<file path="config.mk">
export PLATFORM = asap7
export DESIGN_NAME = cart_mapper
export DESIGN_NICKNAME = d
export VERILOG_FILES = /design/src/rtl/cart_mapper.sv
export SDC_FILE = /design/constraint.sdc
export NUM_CORES = 1
export LEC_CHECK = 0
export BUFFER_PORTS_ARGS = -buffer_cell BUFx2_ASAP7_75t_R
export CAP_MARGIN = 20
export CORE_MARGIN = 1
export CORE_UTILIZATION = 56
export CORNER = WC
export CTS_BUF_LIST = BUFx4_ASAP7_75t_R
export DETAILED_ROUTE_END_ITERATION = 10
export GPL_TIMING_DRIVEN = 0
export PLACE_DENSITY = 0.95
export SLEW_MARGIN = 20
export SYNTH_ARGS = -nofsm -noshare
export SYNTH_HDL_FRONTEND = slang
export SYNTH_SLANG_ARGS = --single-unit
</file>
<file path="constraint.sdc">
# times in ps, capacitances in fF
create_clock -name clk_i -period 515 [get_ports clk_i]
set_input_delay 25.75 -clock clk_i [delete_from_list [all_inputs] [get_ports clk_i]]
set_output_delay 25.75 -clock clk_i [all_outputs]
set_load 5 [all_outputs]
</file>
<file path="src/rtl/cart_mapper.sv">
// -----------------------------------------------------------------------------
// cart_mapper
//   Cartridge bank-switch controller between the 6502 address bus and the
//   cartridge ROM / Superchip RAM. It snoops every CPU access, updates bank
//   registers when a hotspot is touched, and translates the 13-bit CPU address
//   into a ROM address of up to 32 KB.
//
// Parameters
//   ROM_ADDR_BITS : width of rom_adr_o (image size = 2**ROM_ADDR_BITS bytes)
//   SC_ENABLE     : 1 builds the Superchip window decode, 0 ties sc_* low
//
// Ports
//   clk_i      system clock
//   rst_i      synchronous active-high reset (wins over enable_i)
//   enable_i   one-clk strobe per CPU cycle; qualifies every register update
//   adr_i      CPU address bus (only [12:0] are decoded, 8K cart mirror)
//   we_i       CPU write (active high)
//   dat_i      CPU write data (3F snoops the low nibble)
//   mapper_i   0 none, 1 F8, 2 F6, 3 F4, 4 E0, 5 3F, 6/7 behave as none
//   sc_en_i    Superchip RAM present (honoured for F8/F6/F4 only)
//   rom_adr_o  translated ROM address (combinational)
//   sc_rd_o    CPU reads the Superchip read window
//   sc_we_o    Superchip RAM write strobe
//   sc_adr_o   Superchip RAM address (adr_i[6:0])
//   bank_o     current bank (F-type / 3F) or E0 slice-0 bank
//
// CPU-cycle handshake: there is no back-pressure. enable_i is the only
// transfer qualifier; a register update happens on a rising clk_i edge
// exactly when enable_i is high and rst_i is low. Address/data/we are only
// meaningful while enable_i is high; the combinational outputs simply track
// the bus so the top-level data mux sees them throughout the CPU cycle.
// -----------------------------------------------------------------------------
module cart_mapper #(
  parameter int ROM_ADDR_BITS = 15,
  parameter bit SC_ENABLE     = 1'b1
) (
  input  logic                     clk_i,
  input  logic                     rst_i,
  input  logic                     enable_i,
  input  logic [15:0]              adr_i,
  input  logic                     we_i,
  input  logic [7:0]               dat_i,
  input  logic [2:0]               mapper_i,
  input  logic                     sc_en_i,
  output logic [ROM_ADDR_BITS-1:0] rom_adr_o,
  output logic                     sc_rd_o,
  output logic                     sc_we_o,
  output logic [6:0]               sc_adr_o,
  output logic [3:0]               bank_o
);

  typedef enum logic [2:0] {
    MAP_NONE = 3'd0,
    MAP_F8   = 3'd1,
    MAP_F6   = 3'd2,
    MAP_F4   = 3'd3,
    MAP_E0   = 3'd4,
    MAP_3F   = 3'd5
  } mapper_t;

  // Translation is built in a word at least 16 bits wide and then truncated,
  // so any ROM_ADDR_BITS from a small 2K image up to the full 32K works.
  localparam int FULL_W = (ROM_ADDR_BITS > 16) ? ROM_ADDR_BITS : 16;

  // ---------------------------------------------------------------------------
  // Scheme decode: the two unassigned encodings fall back to "none".
  // ---------------------------------------------------------------------------
  mapper_t scheme;

  always_comb begin
    scheme = MAP_NONE;
    case (mapper_i)
      3'd1:    scheme = MAP_F8;
      3'd2:    scheme = MAP_F6;
      3'd3:    scheme = MAP_F4;
      3'd4:    scheme = MAP_E0;
      3'd5:    scheme = MAP_3F;
      default: scheme = MAP_NONE;
    endcase
  end

  logic        is_ftype;
  logic [11:0] offset;
  logic        cart_sel;

  assign is_ftype = (scheme == MAP_F8) || (scheme == MAP_F6) || (scheme == MAP_F4);
  assign offset   = adr_i[11:0];
  assign cart_sel = adr_i[12];

  // ---------------------------------------------------------------------------
  // Bank registers
  // ---------------------------------------------------------------------------
  logic [2:0] bank,   bank_nxt;
  logic [2:0] e0_s0,  e0_s0_nxt;
  logic [2:0] e0_s1,  e0_s1_nxt;
  logic [2:0] e0_s2,  e0_s2_nxt;
  logic [3:0] bank3f, bank3f_nxt;
  logic [2:0] bank_rst;

  // F-type carts power up in their last bank, where the reset vector lives.
  always_comb begin
    bank_rst = 3'd0;
    case (scheme)
      MAP_F8:  bank_rst = 3'd1;
      MAP_F6:  bank_rst = 3'd3;
      MAP_F4:  bank_rst = 3'd7;
      default: bank_rst = 3'd0;
    endcase
  end

  // Hotspot decode. Reads and writes both trigger. Because the registers only
  // load at the clock edge that closes the CPU cycle, the byte fetched during
  // the hotspot cycle still comes from the old bank. Holding the address over
  // several strobes (CPU stall) just reloads the same value.
  always_comb begin
    bank_nxt   = bank;
    e0_s0_nxt  = e0_s0;
    e0_s1_nxt  = e0_s1;
    e0_s2_nxt  = e0_s2;
    bank3f_nxt = bank3f;

    if (enable_i && cart_sel) begin
      case (scheme)
        MAP_F8: begin
          if (offset == 12'hFF8 || offset == 12'hFF9)
            bank_nxt = 3'(offset - 12'hFF8);
        end
        MAP_F6: begin
          if (offset >= 12'hFF6 && offset <= 12'hFF9)
            bank_nxt = 3'(offset - 12'hFF6);
        end
        MAP_F4: begin
          if (offset >= 12'hFF4 && offset <= 12'hFFB)
            bank_nxt = 3'(offset - 12'hFF4);
        end
        MAP_E0: begin
          // FE0-FE7 / FE8-FEF / FF0-FF7 select slices 0/1/2; the low three
          // offset bits are the new bank for that slice.
          case (offset[11:3])
            9'h1FC:  e0_s0_nxt = offset[2:0];
            9'h1FD:  e0_s1_nxt = offset[2:0];
            9'h1FE:  e0_s2_nxt = offset[2:0];
            default: ;
          endcase
        end
        default: ;
      endcase
    end

    // 3F latches on any write to $0000-$003F (TIA space). The TIA still sees
    // the write; this is a pure snoop.
    if (enable_i && we_i && scheme == MAP_3F && adr_i[12:6] == 7'd0)
      bank3f_nxt = dat_i[3:0];
  end

  always_ff @(posedge clk_i) begin
    if (rst_i) begin
      bank   <= bank_rst;
      e0_s0  <= 3'd0;
      e0_s1  <= 3'd1;
      e0_s2  <= 3'd2;
      bank3f <= 4'd0;
    end else begin
      bank   <= bank_nxt;
      e0_s0  <= e0_s0_nxt;
      e0_s1  <= e0_s1_nxt;
      e0_s2  <= e0_s2_nxt;
      bank3f <= bank3f_nxt;
    end
  end

  // ---------------------------------------------------------------------------
  // Address translation (same formula whatever adr_i[12] is)
  // ---------------------------------------------------------------------------
  logic [2:0]        slice_bank;
  logic [FULL_W-1:0] full_adr;

  // E0: 1 KB slice selected by adr_i[11:10]; slice 3 is hard-wired to bank 7.
  always_comb begin
    slice_bank = 3'd7;
    case (adr_i[11:10])
      2'd0:    slice_bank = e0_s0;
      2'd1:    slice_bank = e0_s1;
      2'd2:    slice_bank = e0_s2;
      default: slice_bank = 3'd7;
    endcase
  end

  always_comb begin
    full_adr = '0;
    case (scheme)
      MAP_F8, MAP_F6, MAP_F4: full_adr[14:0] = {bank, adr_i[11:0]};
      MAP_E0:                 full_adr[12:0] = {slice_bank, adr_i[9:0]};
      MAP_3F: begin
        // Upper 2 KB is fixed to the last 2K bank of the image.
        if (adr_i[11])
          full_adr[14:0] = {4'hF, adr_i[10:0]};
        else
          full_adr[14:0] = {bank3f, adr_i[10:0]};
      end
      default:                full_adr[11:0] = adr_i[11:0];
    endcase
  end

  assign rom_adr_o = full_adr[ROM_ADDR_BITS-1:0];

  // ---------------------------------------------------------------------------
  // Diagnostics bank view
  // ---------------------------------------------------------------------------
  always_comb begin
    bank_o = 4'd0;
    case (scheme)
      MAP_F8, MAP_F6, MAP_F4: bank_o = {1'b0, bank};
      MAP_E0:                 bank_o = {1'b0, e0_s0};
      MAP_3F:                 bank_o = bank3f;
      default:                bank_o = 4'd0;
    endcase
  end

  // ---------------------------------------------------------------------------
  // Superchip windows: $1000-$107F write port, $1080-$10FF read port.
  // A write into the read window or a read of the write window is left to
  // ROM, so the two outputs can never be high together.
  // ---------------------------------------------------------------------------
  generate
    if (SC_ENABLE) begin : g_sc
      logic sc_active;
      logic wr_win;
      logic rd_win;

      assign sc_active = sc_en_i && is_ftype;
      assign wr_win    = cart_sel && (adr_i[11:7] == 5'd0);
      assign rd_win    = cart_sel && (adr_i[11:7] == 5'd1);

      assign sc_we_o   = sc_active && wr_win && we_i;
      assign sc_rd_o   = sc_active && rd_win && !we_i;
      assign sc_adr_o  = adr_i[6:0];
    end else begin : g_no_sc
      logic unused_sc;
      assign unused_sc = &{1'b0, sc_en_i, is_ftype};
      assign sc_we_o   = 1'b0;
      assign sc_rd_o   = 1'b0;
      assign sc_adr_o  = 7'd0;
    end
  endgenerate

  // Bits the cart never decodes (6502 A13-A15 are not on the cart port; 3F
  // only keeps the low nibble of the data).
  logic unused_bits;
  assign unused_bits = &{1'b0, adr_i[15:13], dat_i[7:4]};

endmodule

</file>
# [After elaboration in Yosys (flattened, before gate mapping)]
# Index checks and enable logic that the tools add are counted.
# Widths: inputs -> output; s select.
[totals] regBits=16 output_inout_bits=28 in_bits=32
[op_classes] reduce_logical=27 n_mux=14 magnitude_cmp=4 addsub=3 n_eq_ne=21
[op_table] cell="$eq 9x9->1 const B" n=3
[op_table] cell="$pmux 3 s3" n=3
[op_table] cell="$eq 12x12->1 const B" n=2
[op_table] cell="$ge 12x12->1 const B" n=2
[op_table] cell="$le 12x12->1 const B" n=2
[op_table] cell="$pmux 12 s2" n=1
[op_table] cell="$mux 15" n=1
[op_table] cell="$mux 3" n=5
[op_table] cell="$pmux 3 s5" n=1
[op_table] cell="$logic_and 1x1->1" n=13
[op_table] cell="$eq 3x2->1 const B" n=4
[op_table] cell="$eq 3x3->1 const B" n=4
[op_table] cell="$pmux 4 s3" n=1
[op_table] cell="$ne 3x2->1 const B" n=3
[op_table] cell="$reduce_and 3->1" n=3
[op_table] cell="$logic_not 7->1" n=1
[op_table] cell="$eq 3x1->1 const B" n=2
[op_table] cell="$sub 3x3->3 const B" n=2
[op_table] cell="$eq 5x1->1 const B" n=1
[op_table] cell="$logic_not 5->1" n=1
[op_table] cell="$reduce_and 5->1" n=1
[op_table] cell="$pmux 2 s2" n=1
[op_table] cell="$reduce_bool 4->1" n=1
[op_table] cell="$logic_or 1x1->1" n=3
[op_table] cell="other kinds (8)" n=8

# [Longest topological paths before layout]
# Gate-level depths: netlist (run 1).
[logic_depth] depth_word=8 depth_mapped=7

# [Worst setup path after synthesis (run 1)]
# No wires, ideal clock.
[synth_path] kind="input to register" from="input mapper_i[1]" to="register e0_s0[1]" cell_stages=6 setup_slack_ps=199.9 setup_time_ps=26.8 t_arrival_ps=288.2 cell_sequence="BUFx6f > OR3x1 > OR4x2 > NAND2x1 > OA211x2 > BUFx6f"
[synth_between] elab_chain_len=4 elab_cells_between_ends=8
[synth_lines] element="from (decl)" line_no="43" source="input logic [2:0] mapper_i,"
[synth_lines] element="$eq 3x3->1 (tied with other cells)" line_no="72" source="case (mapper_i)"
[synth_lines] element="$pmux 3 s5 *" line_no="72"
[synth_lines] element="$eq 3x3->1 *" line_no="123" source="case (scheme)"
[synth_lines] element="$reduce_and 3->1 (no line) *"
[synth_lines] element="to (signal assigned)" line_no="165" source="e0_s0 <= e0_s0_nxt;"
[synth_lines] element="to (decl)" line_no="94" source="logic [2:0] e0_s0, e0_s0_nxt;"
# Every way passes the cells marked *; elsewhere a longest branch is shown, timed or not.
# A chain may end at the register's enable or synchronous reset.

# [Worst setup path in the final report (run 1)]
[layout_path] from="register e0_s0[2]" to="output rom_adr_o[12]"
[layout_between] elab_chain_len=2
[layout_lines] element="$pmux 3 s3" line_no="181" source="case (adr_i[11:10])"
[layout_lines] element="$pmux 1 s3" line_no="191" source="case (scheme)"
[layout_lines] element="to (decl)" line_no="45" source="output logic [ROM_ADDR_BITS-1:0] rom_adr_o,"
# No other way between the ends.

==> results of run 1 <==
[cell usage in the layout, fill, tap and decap left out, drive strengths merged]
| cell | n |
|---|---|
| AND2 | 7 |
| AND3 | 5 |
| AND4 | 5 |
| AND5 | 2 |
| AO21 | 9 |
| AO31 | 2 |
| AO32 | 5 |
| AOI21 | 3 |
| AOI211 | 1 |
| AOI22 | 2 |
| BUF | 93 |
| DFFHQN | 16 |
| INV | 19 |
| NAND2 | 23 |
| NAND3 | 1 |
| NOR2 | 3 |
| NOR3 | 1 |
| OA21 | 4 |
| OA211 | 16 |
| OA22 | 1 |
| OA31 | 1 |
| OAI21 | 1 |
| OR2 | 2 |
| OR3 | 4 |
| OR4 | 8 |
| OR5 | 1 |
[flip-flops by register name, indices dropped and copies added, names as in the netlist]
signal / count
e0_s0: 3
e0_s2: 3
bank: 3
e0_s1: 3
bank3f: 4
[cell families (layout without fill, tap and decap cells)]
group           after synthesis  in the layout  share of synthesized area, %
buf+inv                      56            112                          21.5
simple gates                 62             62                          28.9
compound gates               45             45                          26.7
flops                        16             16                          22.9
[final cells by class]
| class | instances | area [um^2] |
|---|---|---|
| Timing Repair Buffer | 52 | 3.79 |
| Fill cell | 198 | 9.78 |
| Multi-Input combinational cell | 107 | 11.3 |
| Tap cell | 44 | 1.28 |
| Clock buffer | 3 | 0.306 |
| Clock inverter | 1 | 0.0583 |
| Sequential cell | 16 | 4.67 |
| Inverter | 18 | 0.831 |
| Buffer | 38 | 3.56 |
[metal layers]
metal  share of wire [%]  vias to the layer above
M1                     -                      716
M2                    36                      915
M3                    48                      117
M4                   9.8                       29
M5                   5.2                        0
M6                     0                        0
M7                     0                        -
[path summary, 6_finish.rpt]
check / start / to / slack (ps)
hold reg to reg: bank[1] / bank[1] / 93
setup reg to reg: bank3f[3] / bank3f[3] / 302
setup / recovery: e0_s0[2] / rom_adr_o[12] / 148
hold / removal: mapper_i[2] / bank[1] / 1
[worst max-delay path, cell delays in order, from the launching register on]
cell and delay [ps]:
DFFHQNx1 99, OA21x2 46, NOR3x1 18, OR4x1 58
BUFx2 45
[per-stage QoR]
stage | hold WS [ps] | power, mW | setup WS [ps]
5_1_grt | 1.46 | 0.0773 | 142
4_1_cts | 0.606 | 0.0753 | 148
3_3_place_gp | 82.2 | 0.0573 | 154
3_5_place_dp | 82.6 | 0.0575 | 153
6_report | 1.34 | 0.0751 | 148
2_1_floorplan | 38.0 | 0.0489 | 200
[power by group]
group          leakage [nW]  switching (mW)  internal (mW)
clock network          5.66         0.00998        0.00863
logic                   302          0.0151         0.0113
registers              43.4        0.000344         0.0295
==> impl_results.md, run 1 <==
* Setup Skew at 0 ps
* Slew HR at around three quarters
* M3 Usage GRT at 18.5%
* DRC viols at 0
* First-pass iteration count of the detailed router at 3
* Worst EP arrival at 341 ps
* M2 global-route usage at 18.7%
* Starting density of the core at 57.2%
* Final Hold Fails at 0
* Count leader, synth: BUFx2
* Max-cap viol count at 0
* Layer with the highest usage: M2
* Status: finished, final reports clean
* Largest vdd supply drop at 1590 uV
* GR Util M4 at just under 3%
* Worst-Skew Late Latency at 73 ps
* Largest net degree at the start of global routing at 11
* Reg2Reg Depth at 3
* Least-Margin Pin Slew at 82.8 ps
* CP Capture Type: output pin
* M4 wire len at ~45 um
* Post-Synthesis Cells at 179
* DIE HEIGHT at around 8.0 um
* Final WL at 459 um
* Post-Route Utilization at 72.5%
* Yosys cell types at 32
* Pwr Density at 2910 nW/um^2
* Syn_nets at 211
* I/O pins at 60
* First-pass GRT wire length at 742 um
* Startpoint types: flip-flop
* Vias per cell at between 6 and 7
* Top-area cell type share of the netlist area at about 23%
* CTS tree: built
* Peak Freq at 2730 MHz
* Synth warnings at 1
* Post-synthesis register bit count at 16
* Gpl congestion at 0.488
* Post-CTS setup buffers at 0
* Share of cells above drive strength 1 at roughly 57%
* Clock transition at path regs at about 32 ps
* CTS root buf: BUFx4
* RSZ-0062 raised after global routing: false
* Post-cts hold buffer count at 1
* Tcrit/Tclk final at 71.2%
* Post-Layout Cell Count at ~280
* Vias in the first global route at 1,714
* Top post-synthesis cells by area: DFFHQNx1, NAND2x1, OA211x2
* N_diodes at 0
* Area Overhead vs Synth at 26.7%
* HP Class: in -> reg
* Placed insts at 274
* Final Cell Area at 25.8 um^2
* H-tree Lvls at 1
* Site row count at 22
* DRT antenna net count at 0
* Clock tree buffer depth at 2
* Hold path depth at 3
* Syn Area/Cell at 0.114 um^2
* Required time worst endpoint at 489 ps
* CTS buffer count at 3
* CP Class: reg -> out
* Register area share after synthesis at 22.9%
* Mapped cell area at just over 20 um^2
* Largest area contributor in the netlist: DFFHQNx1
* Number of DRC markers in iteration 0 at 18
* Die area at 64.5 um^2
* Wire length on M2 at 167 um
* # port buffers at 51
* Setup violations, final at 0
* DPL Wire Length at between 300 and 400 um
* WL/cell at between 1.5 and 2 um
* Final nets at 268
* Worst-path maximum fanout at 3
* Fin Setup TNS at 0 ps
* PostCTS Resize Cnt at 0
* Sink Count at 16
* Leak Pwr at 351 nW
* GRT overflow at 0
* Routed wl M3 at 221 um
* Core area at 35.6 um^2
* Most frequent cells after synthesis: BUFx2, NAND2x1, DFFHQNx1, INVx1, OA211x2
* Width of the die at about 8.0 um
* Vias at 1,777
* Max-slew violation count at 0
* GR Util All Layers at under 10%
* Min cycle time layout at 367 ps
* Asr flop ratio synth at 0%
* Post-Place Cell Area at 25.4 um^2
* Primary FF master, synth: DFFHQNx1
Power figures use the tool's default switching activity.
==> run 2: changes to the inputs <==
--- a/config.mk
+++ b/config.mk
@@ -8,12 +8,12 @@
 export BUFFER_PORTS_ARGS = -buffer_cell BUFx2_ASAP7_75t_R
 export CAP_MARGIN = 20
 export CORE_MARGIN = 1
-export CORE_UTILIZATION = 56
+export CORE_UTILIZATION = 47
 export CORNER = WC
 export CTS_BUF_LIST = BUFx4_ASAP7_75t_R
 export DETAILED_ROUTE_END_ITERATION = 10
 export GPL_TIMING_DRIVEN = 0
-export PLACE_DENSITY = 0.95
+export PLACE_DENSITY = 0.87
 export SLEW_MARGIN = 20
 export SYNTH_ARGS = -nofsm -noshare
 export SYNTH_HDL_FRONTEND = slang
==> constraint.sdc (replaced) <==
# times in ps, capacitances in fF
create_clock -name clk_i -period 300 [get_ports clk_i]
set_input_delay 15 -clock clk_i [delete_from_list [all_inputs] [get_ports clk_i]]
set_output_delay 15 -clock clk_i [all_outputs]
set_load 5 [all_outputs]
==> impl_results.md, run 2 (synthesis gave the netlist of run 1 again) <==
* Largest vdd supply drop at 1550 uV (-2.3%)
* Placed insts at 278 (+1.5%)
* Gpl congestion at 0.510 (+4.4%)
* Internal Pwr Total at 0.0870 mW (+76%)
* Final Cell Area at 27.6 um^2 (+6.8%)
* Sink Count at 16 (unchanged)
* Flop pwr share at 38.8% (-0.9 points)
* Register name with the most flops: bank3f
* CTS root buf: BUFx4
* Setup violations, final at 5 (+5)
* Worst EP arrival at 322 ps (-19 ps)
* Largest stage delay, worst path at 83 ps (-17 ps)
* CTS tree: built
* R2R setup slack at 47 ps (-255 ps)
* Psw at 0.0446 mW (+76%)
* Max-cap viol count at 0 (unchanged)
* Post-Layout Cell Count at 296 (+6.1%)
* Vias in the first global route at 1,730 (+0.93%)
* Post-Place Cell Area at 25.7 um^2 (+1.4%)
* Area Overhead vs Synth at 35.3%
* Clk network pwr share at 24.6% (-0.2 points)
* Final WL at 482 um (+5.0%)
* Failing checks: negative setup slack
* Final Hold Fails at 0 (unchanged)
* Site row count at 24 (+9.1%)
* GRT overflow at 0 (unchanged)
* Status: finished, violations left
* Largest net degree at the start of global routing at 11 (unchanged)
* Commonest non-fill, non-tap cell in the layout: BUFx2
* Required time worst endpoint at 285 ps (-204 ps)
* CTS buffer count at 3 (unchanged)
* WL/cell at 1.63 um (-1.0%)
* Min cycle time layout at 337 ps
* Post-Place Setup Slack at -52.5 ps (-205 ps)
* First-pass iteration count of the detailed router at 2 (-1)
* Peak Freq at about 3000 MHz
* # port buffers at 51 (unchanged)
* Final nets at 281 (+4.9%)
* DRC viols at 0 (unchanged)
* Worst-path maximum fanout at 2 (-1)
* Max reg flops at 4 (unchanged)
* Post-Route Utilization at 65.1% (-7.4 points)
* Starting density of the core at 48.1% (-9.1 points)
* N_diodes at 0 (unchanged)
* I/O pins at 60 (unchanged)
* H-tree Lvls at 1 (unchanged)
* Clock tree buffer depth at 2 (unchanged)
* Commonest non-fill, non-tap cells in the layout: BUFx2, NAND2x1, INVx1, OA211x2, DFFHQNx1
* Sw Share at 33.8% (about the same)
* Combinational power share at 36.6% (+1.1 points)
* CP Class: reg -> out
* GR Util All Layers at 7.77% (-1.3 points)
* Least-Margin Pin Slew at 83.2 ps (+0.365 ps)
* Slew HR at 74.0% (-0.11 points)
* HP Class: in -> reg
* Leak Pwr at 395 nW (+12%)
* Cell Chain, Critical Path: INVx1 > OA211x2 > OR4x1 > BUFx3
* Worst hold slack at 12.2 ps (+10.9 ps)
* Vias at 1,854 (+4.3%)
* DPL Wire Length at 363 um (-1.7%)
* Worst path slowest cell: DFFHQNx1
* Tcrit/Tclk final at 112%
* Core area at 42.3 um^2 (+19%)
* Width of the die at 8.59 um (+6.9%)
* DRT antenna net count at 0 (unchanged)
* Share of cells above drive strength 1 at 59.7% (+2.7 points)
* DIE HEIGHT at 8.59 um (+6.9%)
* Setup Skew at 0 ps (unchanged)
* RSZ-0062 raised after global routing: true
* Final Power at 0.132 mW (+76%)
* Pwr Density at 4790 nW/um^2 (+64%)
* Worst Slack Setup Final at -36.8 ps (-185 ps)
* CP Capture Type: output pin
* Startpoint types: flip-flop
* Die area at 73.7 um^2 (+14%)
* Worst-Skew Late Latency at 74 ps (about the same)
* Number of DRC markers in iteration 0 at 54 (+36)
* Max-slew violation count at 0 (unchanged)
* Clock transition at path regs at 33 ps (about the same)
* First-pass GRT wire length at 752 um (+1.3%)
* Vias per cell at 6.26 (-1.7%)
* Fin Setup TNS at -75.9 ps (-75.9 ps)
run 2: layout make-up:
type | instances | area, um^2
Fill cell | 229 | 14.8
Multi-Input combinational cell | 107 | 11.4
Timing Repair Buffer | 70 | 5.54
Sequential cell | 16 | 4.67
Buffer | 33 | 3.32
Tap cell | 48 | 1.40
Inverter | 18 | 0.831
Clock buffer | 3 | 0.306
Clock inverter | 1 | 0.0583
run 2: power groups by stage:
stage	clock [mW]	combinational (mW)	sequential (mW)
3_5_place_dp	0	0.0460	0.0531
2_1_floorplan	0	0.0313	0.0530
3_3_place_gp	0	0.0458	0.0531
6_report	0.0325	0.0482	0.0512
5_1_grt	0.0342	0.0499	0.0512
4_1_cts	0.0322	0.0478	0.0512
run 2: timing repair:
action	CTS	global route
resized for setup	20	0
pin swaps	14	4
setup buffers	11	6
hold buffers	2	0
endpoints found under the hold margin	3	0
setup endpoints to repair	10	7
run 2: routing by layer:
metal  wire length [um]  global-route usage, %  part of all wire (%)
M4                   51                   2.47                    11
M5                   19                   2.47                   3.9
M3                  241                   16.2                    50
M2                  169                   16.3                    35
M6                    0                      0                     0
M7                    0                      0                     0
run 2: path summary, 6_finish.rpt:
| kind | start | endpoint | depth (start not counted) |
|---|---|---|---|
| worst max-delay path | e0_s2[2] | rom_adr_o[12] | 4 |
| worst min register to register | bank[1] | bank[1] | 1 |
| worst min-delay path | dat_i[3] | bank3f[3] | 3 |
| worst max register to register | e0_s0[2] | e0_s0[2] | 5 |
run 2: critical path, delay by kind of cell (launching register included):
family | cells | cell delay, ps
flip-flops | 1 | 83
AND/OR/NAND/NOR | 1 | 62
buffers and inverters | 2 | 55
AO/OA/AOI/OAI | 1 | 48
